==> config.mk <==
export PLATFORM = ihp-sg13g2
export DESIGN_NAME = uart_rx_fifo_flat
export DESIGN_NICKNAME = d
export VERILOG_FILES = /design/src/rtl/uart_rx_fifo_if.sv /design/src/rtl/uart_rx_fifo.sv /design/src/flat_wrapper.sv
export SDC_FILE = /design/constraint.sdc
export NUM_CORES = 1
export LEC_CHECK = 0
export ABC_CLOCK_PERIOD_IN_PS = 1460
export BUFFER_PORTS_ARGS = -buffer_cell sg13g2_buf_4
export CAP_MARGIN = 30
export CORE_MARGIN = 24
export CORE_UTILIZATION = 45
export CTS_CLUSTER_DIAMETER = 60
export DETAILED_ROUTE_END_ITERATION = 10
export REMOVE_ABC_BUFFERS = 1
export SYNTH_ARGS = -nofsm -noshare
export SYNTH_HDL_FRONTEND = slang
export SYNTH_SLANG_ARGS = --single-unit
==> constraint.sdc <==
create_clock -name clk -period 1.46 [get_ports clk]
set_input_delay 0.292 -clock clk [delete_from_list [all_inputs] [get_ports clk]]
set_output_delay 0.292 -clock clk [all_outputs]
set_load 0.1 [all_outputs]
==> src/rtl/uart_rx_fifo_if.sv <==
// Byte-stream bus between a UART receiver, its RX FIFO and the consumer.
// master drives writes/pops/clear; slave is the FIFO returning head byte and status.
interface uart_rx_fifo_if #(
  parameter int AW = 4
);
  logic          wr_en;
  logic [7:0]    wr_data;
  logic          rd_en;
  logic          ovf_clr;
  logic [7:0]    rd_data;
  logic          empty;
  logic          full;
  logic [AW:0]   count;
  logic          overflow;

  modport master (
    output wr_en, wr_data, rd_en, ovf_clr,
    input  rd_data, empty, full, count, overflow
  );

  modport slave (
    input  wr_en, wr_data, rd_en, ovf_clr,
    output rd_data, empty, full, count, overflow
  );
endinterface

==> src/rtl/uart_rx_fifo.sv <==
// UART receive byte FIFO with sticky overflow flag.
// Define UART_RX_FIFO_FWFT_EN for first-word-fall-through reads.
module uart_rx_fifo #(
  parameter int DEPTH = 16,
  parameter int AW    = 4
) (
  input logic           clk,
  input logic           rst,
  uart_rx_fifo_if.slave bus
);
  logic [7:0]  mem [DEPTH];
  logic [AW:0] wr_ptr;
  logic [AW:0] rd_ptr;
  logic        do_wr;
  logic        do_rd;
  logic        ovf;

  // Extra MSB on each pointer separates full from empty
  assign bus.empty = (wr_ptr == rd_ptr);
  assign bus.full  = (wr_ptr[AW-1:0] == rd_ptr[AW-1:0]) &&
                     (wr_ptr[AW] != rd_ptr[AW]);
  assign bus.count = wr_ptr - rd_ptr;
  assign bus.overflow = ovf;

  assign do_wr = bus.wr_en && !bus.full;
  assign do_rd = bus.rd_en && !bus.empty;

  always_ff @(posedge clk) begin
    if (rst) begin
      wr_ptr <= '0;
      rd_ptr <= '0;
    end else begin
      if (do_wr) wr_ptr <= wr_ptr + (AW+1)'(1);
      if (do_rd) rd_ptr <= rd_ptr + (AW+1)'(1);
    end
  end

  always_ff @(posedge clk) begin
    if (!rst && do_wr) mem[wr_ptr[AW-1:0]] <= bus.wr_data;
  end

  // A dropped write beats a simultaneous clear
  always_ff @(posedge clk) begin
    if (rst)                          ovf <= 1'b0;
    else if (bus.wr_en && bus.full)   ovf <= 1'b1;
    else if (bus.ovf_clr)             ovf <= 1'b0;
  end

`ifdef UART_RX_FIFO_FWFT_EN
  assign bus.rd_data = bus.empty ? 8'h00 : mem[rd_ptr[AW-1:0]];
`else
  logic [7:0] rd_q;

  always_ff @(posedge clk) begin
    if (rst)        rd_q <= 8'h00;
    else if (do_rd) rd_q <= mem[rd_ptr[AW-1:0]];
  end

  assign bus.rd_data = rd_q;
`endif
endmodule

==> src/flat_wrapper.sv <==
// flat-port wrapper written by rule: the top's interface ports become plain ports
module uart_rx_fifo_flat 
#(
  parameter int DEPTH = 16,
  parameter int AW    = 4
)
  (clk, rst, bus_wr_en, bus_wr_data, bus_rd_en, bus_ovf_clr, bus_rd_data, bus_empty, bus_full, bus_count, bus_overflow);
  uart_rx_fifo_if #(.AW(AW)) bus_i ();
  input logic clk;
  input logic rst;
  input wire logic [$bits(bus_i.wr_en)-1:0] bus_wr_en;
  input wire logic [$bits(bus_i.wr_data)-1:0] bus_wr_data;
  input wire logic [$bits(bus_i.rd_en)-1:0] bus_rd_en;
  input wire logic [$bits(bus_i.ovf_clr)-1:0] bus_ovf_clr;
  output wire logic [$bits(bus_i.rd_data)-1:0] bus_rd_data;
  output wire logic [$bits(bus_i.empty)-1:0] bus_empty;
  output wire logic [$bits(bus_i.full)-1:0] bus_full;
  output wire logic [$bits(bus_i.count)-1:0] bus_count;
  output wire logic [$bits(bus_i.overflow)-1:0] bus_overflow;
  assign bus_i.wr_en = bus_wr_en;
  assign bus_i.wr_data = bus_wr_data;
  assign bus_i.rd_en = bus_rd_en;
  assign bus_i.ovf_clr = bus_ovf_clr;
  assign bus_rd_data = bus_i.rd_data;
  assign bus_empty = bus_i.empty;
  assign bus_full = bus_i.full;
  assign bus_count = bus_i.count;
  assign bus_overflow = bus_i.overflow;
  uart_rx_fifo #(.DEPTH(DEPTH), .AW(AW)) u_core (.clk(clk), .rst(rst), .bus(bus_i));
endmodule
======== Word level (Yosys, flattened, before mapping) ========
Memory sizes are Yosys's and may differ from the RTL's. A register that Yosys moved wholly into a read port is not among the register bits.
Cells that the tools add are included.
word-level totals
  RAM bits ................................ 128
  input port bits ......................... 13
  flip-flop bits (word level) ............. 11
  memories ................................ 1
memory list
  memory      depth  width  read ports  clocked after Yosys merged registers in  wr ports  RTL line            RTL
  u_core.mem  16     8      1           1                                        1         uart_rx_fifo.sv:11  logic [7:0] mem [DEPTH];
cells by class
  muxes and demuxes ....................... 4
  $add $sub $neg .......................... 3
  eq/ne operators ......................... 3
  reductions and logical operators ........ 9
operators by type and width
  cell                                         number
  adder 5 x 1 -> 5 bit, second input constant  2
  equality test 5 bit                          1
  logical AND 1 bit                            5
  subtractor 5 bit                             1
  equality test 4 bit                          1
  2-to-1 mux 1 bit                             4
  zero test 1 bit                              3
  nonzero test 2 bit                           1
  != test 1 bit                                1

======== Logic depth before layout (Yosys ltp) ========
Gate-level depths: netlist of run 1.
  word-level depth ........................ 7
  mapped depth ............................ 9
  mapped depth without buffers ............ 5

======== Least setup slack after synthesis of run 1 ========
No wires, ideal clock.
  kind .................................... flip-flop to output port
  start ................................... reg u_core.wr_ptr[1]
  end ..................................... out bus_count[4]
  slack ................................... -0.288 ns
  cell stages (with the launch flop) ...... 8
  arrival time ............................ 1.456 ns
  path buffers ............................ 2
  data required time ...................... 1.168 ns
  path through ............................ dfrbpq_1 > buf_1 > nand2b_1 > a21o_1 > buf_1 > o21ai_1 > nand3_1 > xnor2_1
between the ends
  word-level cells in the longest chain between the ends .. 1
ends and longest elaborated chain
  element                 RTL line            RTL
  from (decl)             uart_rx_fifo.sv:12  logic [AW:0] wr_ptr;
  from (signal assigned)  uart_rx_fifo.sv:33  if (do_wr) wr_ptr <= wr_ptr + (AW+1)'(1);
  subtractor 5 bit        uart_rx_fifo.sv:22  assign bus.count = wr_ptr - rd_ptr;
  to (decl)               flat_wrapper.sv:18  output wire logic [$bits(bus_i.count)-1:0] bus_count;
Every way passes these cells.

======== Worst setup path after layout of run 1 ========
Ends and elaborated chain as after synthesis.

==> qor.csv, run 1 <==
stage;metric;value;unit
synth;cells after synthesis;520;
sta;Finish-stage setup viols;8;
global_routing;first-pass GRT wire length;36200;um
layout;cell area after layout;16600;um^2
sta;fin crit share;115;%
floorplanning;Die ar.;47300;um^2
sta;RSZ-0062 raised after global routing;true;
outcome;failing checks;fanout limit, setup timing;
placed_design;post-DP HPWL;16900;um
synth;Synth Cell Area;12900;um^2
layout;Layout Cells excl Fill;799;
routing;Iter 0 DRT Violations;206;
setup_path;r2r endpoint;u_core.wr_ptr[1];
placed_design;placed cell areas;14600;um^2
placed_design;dpl ws;14.0;ps
outcome;status;complete, but fails checks;
setup_path;Critical Path AT;1380;ps
sta;slew at the pin closest to its max-slew limit;274;ps
synth;Synth top area share;55.7;%
global_routing;GRT Overall Usage;6.78;%
clocking;insertion delay to the later sink of the worst-skew pair;370;ps
setup_path;max incr delay on CP;200;ps
floorplanning;Initial Utilization;45.9;%
synth;top post-synthesis cells by area;dfrbpq_1 56%, mux2_1 18%, mux4_1 9.7%;
setup_path;reg2reg path depth;13;
setup_path;CP Buf/Inv Count;2;
clocking;clock transition at the registers of the reported paths;30;ps
setup_path;Reg-to-Reg Start;u_core.rd_ptr[1];
hold_path;worst hold-check path type;input pin to flop;
synth;Avg Cell Area, Syn;24.9;um^2
setup_path;CP Cell Sequence;buf_8 > nand2b_1 > a21o_1 > o21ai_1 > nand3_1 > xnor2_1 > buf_8;
setup_path;Crit. End Element;primary output;
routing;routed len/inst;29.9;um
floorplanning;core area;28200;um^2
power;power density cells;754;nW/um^2
power;leakage power figure;857;nW
synth;synth unique cells;31;
placed_design;port bufs;28;
job;max-cap viol count;0;
setup_path;Startpoint Class;flop;
routing;post-DR vias/cell;5.88;
global_routing;largest net degree at the start of global routing;17;
routing;Routed Antenna Nets;0;
global_routing;Metal4 usage in global routing;0;%
sta;max-fanout violation count;1;
setup_path;Crit Path Category;flop to primary output;
synth;sequential fraction of the synthesis area;55.7;%
routing;final wirelength;23900;um
floorplanning;Rows;44;
hold_path;Hold EP;u_core.bus.overflow;
floorplanning;tapcell count;0;
global_routing;Metal2 GRT Util;17.3;%
setup_path;Most Frequent Cell on Critical Path;buf_8;
hold_path;Min-Delay Path Depth;2;
global_routing;vias in the first global route;5034;
global_routing;initial antenna violation count;0;
sta;Achievable Freq;596;MHz
sta;Min Clock Period, post-route;1680;ps
floorplanning;DIE HEIGHT;218;um
placed_design;Final GP Congestion;0.499;
clocking;root buffer cell;buf_8;
sta;hold_ws;80.1;ps
synth;largest area contributor in the netlist;dfrbpq_1;
floorplanning;Die W;218;um
setup_path;delay-heaviest family, CP;compound AO/OA/AOI/OAI gates;
sta;Clock Skews;4.79;ps
routing;Via Count;4699;
power;Total Power;12.5;mW
layout;antenna cells;0;
placed_design;Post-Place Cells;717;
clocking;CTS tree;done;
synth;#FFs+latches synth;147;
global_routing;GRT Metal3 Usage;10.6;%
layout;final core utilization;58.7;%
setup_path;Reg2Reg Setup Slack;-170;ps
sta;Slew Limit Fails;0;
sta;final worst slack;-217;ps
global_routing;busiest layer in global routing;Metal2;
clocking;clock sink count;147;
synth;Yosys warnings;1;
routing;DRC violations left;0;
clocking;clock buffer depth;3;
hold_path;Hold Crit Start;rst;
floorplanning;Ports;29;
setup_path;crit-path max FO;4;
sta;relative slew slack;89.1;%
clocking;H-tree Lvls;5;
setup_path;critical path's slowest cell;dfrbpq_2;
layout;final net count;801;
sta;setup TNS;-1290;ps
layout;Area Overhead vs Synth;27.9;%
clocking;TritonCTS buffer count;49;
setup_path;WP data required;1170;ps
sta;final hold vios;0;
routing;drt pass-1 iters;5;
power;Peak supply drop;6.21;mV
global_routing;total grt overflow;0;
layout;share of cells above drive strength 1;16.9;%
-- logic make-up after synthesis --
kind of cell	Yosys count	synth area share, %
mux	164	28.1
flops	147	55.7
simple gates	87	6.07
buf+inv	63	5.06
compound gates	44	3.50
xor+xnor	14	1.57
other cells	1	0.0561
-- synth_stat cells --
cell type,instances
nand3_1,5
buf_2,7
nor2_2,1
xor2_1,2
a22oi_1,13
and4_1,1
nand2_1,13
or4_1,4
or2_1,5
xnor2_1,12
o21ai_1,9
buf_4,16
a21oi_1,14
inv_1,7
dfrbpq_1,147
mux2_1,131
nand3b_1,1
nand2b_1,7
tiehi,1
buf_8,5
nor4_1,5
a221oi_1,1
nand4_1,4
nor2_1,24
mux4_1,33
buf_1,28
nor2b_1,8
and2_1,2
a21o_1,7
or3_1,4
nor3_1,3
-- per-layer routing --
metal   up-vias  part of all wire, %  wire, um
Metal1     2432                    -         -
Metal2     2175                   54     13000
Metal3       92                   43     10300
Metal4        0                  2.6       620
Metal5        -                    0         0
-- worst reg2reg max path: stages (launching register included) --
cell and delay, ps:
dfrbpq_2 220, xnor2_1 130, nand4_1 160, buf_2 130, buf_1 70, buf_1 60, buf_1 60, buf_1 70
buf_1 70, buf_1 60, buf_1 60, o21ai_1 200, nor2_1 90, mux2_1 140
-- layout make-up --
| type | instances | area, um^2 |
|---|---|---|
| fillers | 1378 | 11600 |
| flip-flops and latches | 147 | 7210 |
| multi-input cells | 309 | 5090 |
| repair buffers | 127 | 1560 |
| clock buffers | 49 | 1500 |
| tie cells | 147 | 1070 |
| clock inverters | 13 | 70.8 |
| inverters | 7 | 38.1 |
-- registers in the layout, summed over array words and instances, names as in the netlist --
signal / count
u_core.wr_ptr: 5
u_core.bus.rd_data: 8
u_core.mem: 128
u_core.bus.overflow: 1
u_core.rd_ptr: 5
-- power by group --
part           switching [mW]  internal (mW)
clock                    1.43           3.27
combinational           0.849          0.809
sequential              0.138           5.97
-- worst max path at each step --
stage | depth (start not counted) | from | slack, ps | to
5_1_grt | 7 | u_core.wr_ptr[1] | -310 | bus_count[4]
2_1_floorplan | 5 | u_core.rd_ptr[1] | -1410 | u_core.mem[0][0]
6_report | 7 | u_core.wr_ptr[1] | -220 | bus_count[4]
3_3_place_gp | 7 | u_core.rd_ptr[1] | 40 | u_core.bus.rd_data[3]
4_1_cts | 7 | u_core.rd_ptr[2] | -230 | bus_count[4]
3_5_place_dp | 7 | rst | 10 | u_core.mem[8][5]
-- cells in the final DEF, fill, tap and decap left out, drive strengths merged, types with 7 or more instances in the layout --
cell and n:
buf 176, o21ai 9, tiehi 147, xnor2 12, nor2b 8, nand2 13, a21o 7, inv 20
mux4 33, a22oi 13, a21oi 14, mux2 131, dfrbpq 147, nand2b 7, nor2 25
-- what timing repair did --
item | 4_1_cts | 5_1_grt
hold buffers | 0 | 0
endpoints found under the setup margin | 7 | 104
resized for setup | 24 | 15
pin swaps | 13 | 6
setup buffers | 10 | 12
No activity file was read; power rests on OpenSTA's default activity.
==> run 2, diff against run 1 <==
--- a/config.mk
+++ b/config.mk
@@ -5,13 +5,16 @@
 export SDC_FILE = /design/constraint.sdc
 export NUM_CORES = 1
 export LEC_CHECK = 0
-export ABC_CLOCK_PERIOD_IN_PS = 1460
+export ABC_CLOCK_PERIOD_IN_PS = 1350
 export BUFFER_PORTS_ARGS = -buffer_cell sg13g2_buf_4
 export CAP_MARGIN = 30
+export CELL_PAD_IN_SITES_DETAIL_PLACEMENT = 1
+export CELL_PAD_IN_SITES_GLOBAL_PLACEMENT = 1
 export CORE_MARGIN = 24
 export CORE_UTILIZATION = 45
 export CTS_CLUSTER_DIAMETER = 60
 export DETAILED_ROUTE_END_ITERATION = 10
+export PLACE_DENSITY_LB_ADDON = 0.1
 export REMOVE_ABC_BUFFERS = 1
 export SYNTH_ARGS = -nofsm -noshare
 export SYNTH_HDL_FRONTEND = slang
==> constraint.sdc (replaced) <==
create_clock -name clk -period 1.35 [get_ports clk]
set_input_delay 0.27 -clock clk [delete_from_list [all_inputs] [get_ports clk]]
set_output_delay 0.27 -clock clk [all_outputs]
set_load 0.1 [all_outputs]
==> run 2 against run 1 <==
Net effect:
- the run still ends with fanout limit, setup timing unresolved
- sequential power is 8.2% higher
- routed wire length is 12% higher
- register-to-register slack worse by 50 ps
- clock power is 8.5% higher
- core utilization is 1.4 points higher
- critical path type unchanged
- highest routed layer unchanged
- via count is 1.0% higher
- count of clock-buffer cells in the layout stayed put
- first-iteration DRC count is 2.9% higher
- sequential cell count stayed put
- critical path depth stayed put
- power is 8.7% higher
==> qor.csv, run 2 (synthesis gave the netlist of run 1 again) <==
stage;metric;value;unit;change
global_routing;total grt overflow;0;;unchanged
floorplanning;Die ar.;47300;um^2;unchanged
clocking;TritonCTS buffer count;49;;unchanged
global_routing;vias in the first global route;5269;;+4.7%
floorplanning;DIE HEIGHT;218;um;unchanged
outcome;failing checks;fanout limit, setup timing;;
floorplanning;tapcell count;0;;unchanged
routing;Routed Antenna Nets;0;;unchanged
setup_path;crit-path max FO;5;;+1
routing;DRT Metal2 WL;14500;um;+12%
layout;max FFs per register;128;;unchanged
routing;DRC violations left;0;;unchanged
power;power density cells;800;nW/um^2;+6.2%
power;Peak supply drop;6.74;mV;+8.4%
placed_design;placed cell areas;14900;um^2;+1.7%
sta;max-fanout violation count;1;;unchanged
placed_design;Final GP Congestion;0.491;;-1.5%
sta;final worst slack;-357;ps;-140 ps
routing;Via Count;4746;;+1.0%
routing;Metal4 WL;632;um;+1.9%
power;Total Power;13.6;mW;+8.7%
job;max-cap viol count;0;;unchanged
sta;Finish-stage setup viols;150;;+142
layout;Area Overhead vs Synth;31.0;%;
routing;drt pass-1 iters;4;;-1
clocking;insertion delay to the later sink of the worst-skew pair;370;ps;about the same
global_routing;GRT Overall Usage;7.59;%;+0.80 points
sta;Slew Limit Fails;0;;unchanged
clocking;clock sink count;147;;unchanged
global_routing;largest net degree at the start of global routing;17;;unchanged
sta;Clock Skews;7.58;ps;+2.79 ps
routing;Metal3 wire len;11500;um;+12%
setup_path;Critical Path AT;1440;ps;+60 ps
power;leakage power figure;766;nW;-11%
routing;final wirelength;26700;um;+12%
layout;cell area after layout;17000;um^2;+2.4%
floorplanning;Ports;29;;unchanged
sta;Achievable Freq;586;MHz;
power;Sw Pwr;2.65;mW;+9.5%
outcome;status;complete, but fails checks;;
setup_path;Crit Path Category;flop to primary output;;
layout;antenna cells;0;;unchanged
floorplanning;Die W;218;um;unchanged
floorplanning;Rows;44;;unchanged
placed_design;post-DP HPWL;18800;um;+11%
power;total internal power;10.9;mW;+8.5%
sta;fin crit share;126;%;
power;switch share;19.5;%;+0.14 points
clocking;CTS tree;done;;
hold_path;worst hold-check path type;input pin to flop;;
clocking;clock transition at the registers of the reported paths;30;ps;about the same
power;Clock power frac;37.6;%;about the same
layout;most frequent cells in the layout;147 x tiehi, 142 x dfrbpq_1, 131 x mux2_1;;
floorplanning;core area;28200;um^2;unchanged
routing;uppermost routed layer;Metal4;;
layout;share of cells above drive strength 1;19.0;%;+2.1 points
routing;post-DR vias/cell;5.82;;-1.1%
layout;commonest non-fill, non-tap cell in the layout;tiehi;;
clocking;clock buffer depth;3;;unchanged
sta;relative slew slack;87.9;%;-1.2 points
sta;slew at the pin closest to its max-slew limit;304;ps;+30.4 ps
setup_path;Crit. End Element;primary output;;
clocking;root buffer cell;buf_8;;
global_routing;initial antenna violation count;0;;unchanged
setup_path;WP data required;1080;ps;-90 ps
floorplanning;Initial Utilization;45.9;%;unchanged
layout;Filler cells;1609;;+17%
setup_path;Startpoint Class;flop;;
clocking;count of hold-fix buffers inserted at cts;0;;unchanged
placed_design;port bufs;28;;unchanged
routing;routed len/inst;32.7;um;+9.3%
sta;Min Clock Period, post-route;1710;ps;
layout;final core utilization;60.2;%;+1.4 points
sta;final hold vios;0;;unchanged
power;Combinational Power Share;13.6;%;+0.3 points
routing;Iter 0 DRT Violations;212;;+2.9%
clocking;H-tree Lvls;5;;unchanged
power;sequential power share;48.8;%;-0.2 points
sta;RSZ-0062 raised after global routing;true;;
global_routing;first-pass GRT wire length;40100;um;+11%
placed_design;dpl ws;-93.7;ps;-108 ps
layout;final net count;818;;+2.1%
==> run 2: changes by cell type in the layout (fill, tap and decap cells not counted), moves of 2 or more <==
cell,change
buf_1,+9
buf_8,+9
buf_4,-7
nor2_1,-6
nor2_2,+6
a21oi_1,-3
a21oi_2,+3
buf_16,+3
buf_2,+3
dfrbpq_1,+2
dfrbpq_2,-2
==> run 2: path summary, 6_finish.rpt <==
check	startpoint	slack, ps	cells after the start	endpoint
hold reg to reg	u_core.bus.rd_data[7]	300	2	u_core.bus.rd_data[7]
setup reg to reg	u_core.rd_ptr[1]	-220	12	u_core.mem[9][4]
setup / recovery	u_core.rd_ptr[1]	-360	7	bus_count[4]
hold / removal	bus_wr_data[4]	120	2	u_core.mem[5][4]
==> run 2: through the flow <==
step / hold slack, ps / TNS [ps] / instances
2_1_floorplan: 299 / -189050 / 610
3_3_place_gp: 292 / -583 / 735
3_5_place_dp: 294 / -4110 / 735
4_1_cts: 98.0 / -7650 / 809
5_1_grt: 95.0 / -34320 / 816
6_report: 116 / -25460 / 816
==> run 2: power groups by stage <==
| stage | sequential (mW) | clock, mW | combinational, mW |
|---|---|---|---|
| finish | 6.61 | 5.10 | 1.85 |
| global route | 6.64 | 5.36 | 1.97 |
| CTS | 6.61 | 5.15 | 1.79 |
| detailed placement | 6.65 | 0 | 1.66 |
| global placement | 6.64 | 0 | 1.65 |
| floorplan | 6.78 | 0 | 0.980 |
==> run 2: critical path, cell delays in order, from the launching register on <==
cell and delay (ps):
dfrbpq_2 200, buf_8 80, nand2b_1 90, a21o_1 170, o21ai_1 120, nand3_1 140, xnor2_1 130, buf_8 140
==> run 2: metal layers <==
| metal | up-vias | GRT usage [%] |
|---|---|---|
| Metal4 | 0 | 0 |
| Metal3 | 64 | 12.0 |
| Metal5 | - | 0 |
| Metal1 | 2487 | - |
| Metal2 | 2195 | 19.2 |
==> run 2: area by class of cell <==
| class | count | area (um^2) | area share (%) |
|---|---|---|---|
| Sequential cell | 147 | 7210 | 42.5 |
| Multi-Input combinational cell | 309 | 5160 | 30.4 |
| Timing Repair Buffer | 144 | 1900 | 11.2 |
| Clock buffer | 49 | 1500 | 8.87 |
| Tie cell | 147 | 1070 | 6.29 |
| Clock inverter | 13 | 70.8 | 0.417 |
| Inverter | 7 | 38.1 | 0.225 |
==> run 2: what timing repair did <==
item | 4_1_cts | 5_1_grt
setup buffers | 15 | 7
pin swaps | 22 | 10
endpoints found under the hold margin | 0 | 0
gates resized for setup | 44 | 19
endpoints found under the setup margin | 90 | 150
==> run 3, diff against run 2 <==
--- a/config.mk
+++ b/config.mk
@@ -14,6 +14,7 @@
 export CORE_UTILIZATION = 45
 export CTS_CLUSTER_DIAMETER = 60
 export DETAILED_ROUTE_END_ITERATION = 10
+export MAX_ROUTING_LAYER = Metal4
 export PLACE_DENSITY_LB_ADDON = 0.1
 export REMOVE_ABC_BUFFERS = 1
 export SYNTH_ARGS = -nofsm -noshare
==> run 3 against run 2 <==
Net effect:
- the flow still finishes with violations (fanout limit, setup timing)
- routed wire length increased by 0.18%
- non-clock buffer count is the same
- combinational power hardly changed
- final cell count stayed put
- global-route usage grew 2.9 points
- sequential power is essentially flat
- die area is the same
- worst setup slack improved by 4.0 ps
- register-to-register slack improved by 20 ps
- count of clock-buffer cells in the layout unchanged
- sequential share of layout area barely moved
- clock power about the same
- critical path type unchanged
==> qor.csv, run 3 (synthesis gave the netlist of run 1 again) <==
stage;metric;value;unit;change
sta;slew at the pin closest to its max-slew limit;310;ps;+5.09 ps
layout;final net count;818;;unchanged
routing;Routed Antenna Nets;0;;unchanged
sta;Slew Limit Fails;0;;unchanged
clocking;clock transition at the registers of the reported paths;30;ps;about the same
setup_path;max incr delay on CP;190;ps;about the same
power;Total Power;13.6;mW;about the same
setup_path;Crit. End Element;primary output;;
setup_path;Crit Path Category;flop to primary output;;
clocking;insertion delay to the later sink of the worst-skew pair;370;ps;about the same
setup_path;Startpoint Class;flop;;
setup_path;CP Launch Point;u_core.wr_ptr[1];;
placed_design;post-DP HPWL;18800;um;unchanged
sta;relative slew slack;87.7;%;-0.20 points
floorplanning;core area;28200;um^2;unchanged
global_routing;GRT Overall Usage;10.5;%;+2.9 points
clocking;clock buffer depth;3;;unchanged
setup_path;WP data required;1080;ps;about the same
sta;Finish-stage setup viols;150;;unchanged
floorplanning;Die ar.;47300;um^2;unchanged
layout;most frequent cells in the layout;147 x tiehi, 142 x dfrbpq_1, 131 x mux2_1;;
sta;RSZ-0062 raised after global routing;true;;
sta;fin crit share;126;%;-0.30 points
placed_design;Post-Place Cells;735;;unchanged
layout;max FFs per register;128;;unchanged
floorplanning;Ports;29;;unchanged
sta;final hold vios;0;;unchanged
clocking;H-tree Lvls;5;;unchanged
setup_path;Reg-to-Reg Start;u_core.rd_ptr[1];;
power;Peak supply drop;6.66;mV;-1.2%
setup_path;CP Cell Sequence;buf_2 > nand2b_1 > a21o_1 > o21ai_1 > nand3_1 > xnor2_1 > buf_8;;
global_routing;vias in the first global route;5284;;+0.28%
sta;Min Clock Period, post-route;1700;ps;-4.01 ps
routing;drt pass-1 iters;4;;unchanged
sta;final worst slack;-353;ps;+4.01 ps
clocking;TritonCTS buffer count;49;;unchanged
routing;routed len/inst;32.8;um;+0.18%
floorplanning;DIE HEIGHT;218;um;unchanged
floorplanning;Rows;44;;unchanged
global_routing;total grt overflow;0;;unchanged
clocking;root buffer cell;buf_8;;
floorplanning;Initial Utilization;45.9;%;unchanged
routing;Via Count;4733;;-0.27%
layout;antenna cells;0;;unchanged
setup_path;crit-path max FO;5;;unchanged
global_routing;largest net degree at the start of global routing;17;;unchanged
hold_path;Hold Crit Start;bus_wr_data[4];;
sta;setup TNS;-23250;ps;+2210 ps
power;leakage power figure;766;nW;about the same
layout;share of cells above drive strength 1;19.0;%;unchanged
routing;Iter 0 DRT Violations;193;;-9.0%
sta;Achievable Freq;587;MHz;+0.24%
layout;commonest non-fill, non-tap cell in the layout;tiehi;;
global_routing;first-pass GRT wire length;40300;um;+0.61%
clocking;CTS tree;done;;
outcome;status;complete, but fails checks;;
sta;Clock Skews;7.89;ps;+0.307 ps
placed_design;port bufs;28;;unchanged
sta;max-fanout violation count;1;;unchanged
setup_path;critical path's slowest cell;dfrbpq_1;;
job;max-cap viol count;0;;unchanged
hold_path;worst hold-check path type;input pin to flop;;
floorplanning;tapcell count;0;;unchanged
routing;post-DR vias/cell;5.80;;-0.27%
clocking;clock sink count;147;;unchanged
placed_design;Final GP Congestion;0.605;;+23%
power;power density cells;800;nW/um^2;about the same
routing;DRC violations left;0;;unchanged
layout;Area Overhead vs Synth;31.0;%;about the same
layout;cell area after layout;17000;um^2;about the same
floorplanning;Die W;218;um;unchanged
layout;Layout Cells excl Fill;816;;unchanged
routing;final wirelength;26700;um;+0.18%
outcome;failing checks;fanout limit, setup timing;;
global_routing;initial antenna violation count;0;;unchanged
placed_design;placed cell areas;14900;um^2;unchanged
setup_path;Critical Path AT;1430;ps;about the same
-- run 3: metrics by stage --
stage               setup slack [ps]  hold WS [ps]  utilization (%)
floorplan                      -1520           299                -
global placement               -47.3           292             52.9
detailed placement             -93.7           294             52.9
CTS                             -392          98.0             59.6
global route                    -453          95.1             60.2
finish                          -353           113             60.2
-- run 3: repair_timing --
action                     CTS  global route
setup buffers               15             7
hold buffers                 0             0
cloned                       0             0
setup endpoints to repair   90           150
pin swaps                   22            10
hold endpoints to repair     0             0
resized for setup           44            20
-- run 3: critical path, delay by kind of cell (launching register included) --
| family | cells | cell delay (ps) |
|---|---|---|
| flops | 1 | 190 |
| xor+xnor | 1 | 130 |
| compound gates | 2 | 290 |
| buf+inv | 2 | 240 |
| simple gates | 2 | 210 |
-- run 3: power by group --
| group | total (mW) | internal [mW] | switching [mW] |
|---|---|---|---|
| clock network | 5.10 | 3.54 | 1.56 |
| logic | 1.85 | 0.914 | 0.937 |
| registers | 6.61 | 6.46 | 0.152 |
-- run 3: cell type report --
| type | instances | area (um^2) |
|---|---|---|
| sequential | 147 | 7210 |
| inverter | 7 | 38.1 |
| multi-input combinational | 309 | 5160 |
| clock inverter | 13 | 70.8 |
| clock buffer | 49 | 1500 |
| timing repair buffer | 144 | 1910 |
| fill | 1609 | 11200 |
| tie | 147 | 1070 |
-- run 3: final timing paths --
kind                                end  depth (start not counted)  slack, ps
setup / recovery           bus_count[4]                          7       -350
hold / removal         u_core.mem[5][4]                          2        110
setup reg to reg       u_core.mem[4][5]                         11       -200
hold reg to reg   u_core.bus.rd_data[7]                          2        300
-- run 3: layer usage --
metal / wire [um] / GRT usage [%]
Metal2: 14700 / 19.2
Metal4: 477 / 0
Metal3: 11600 / 12.0
Metal5: 0 / -
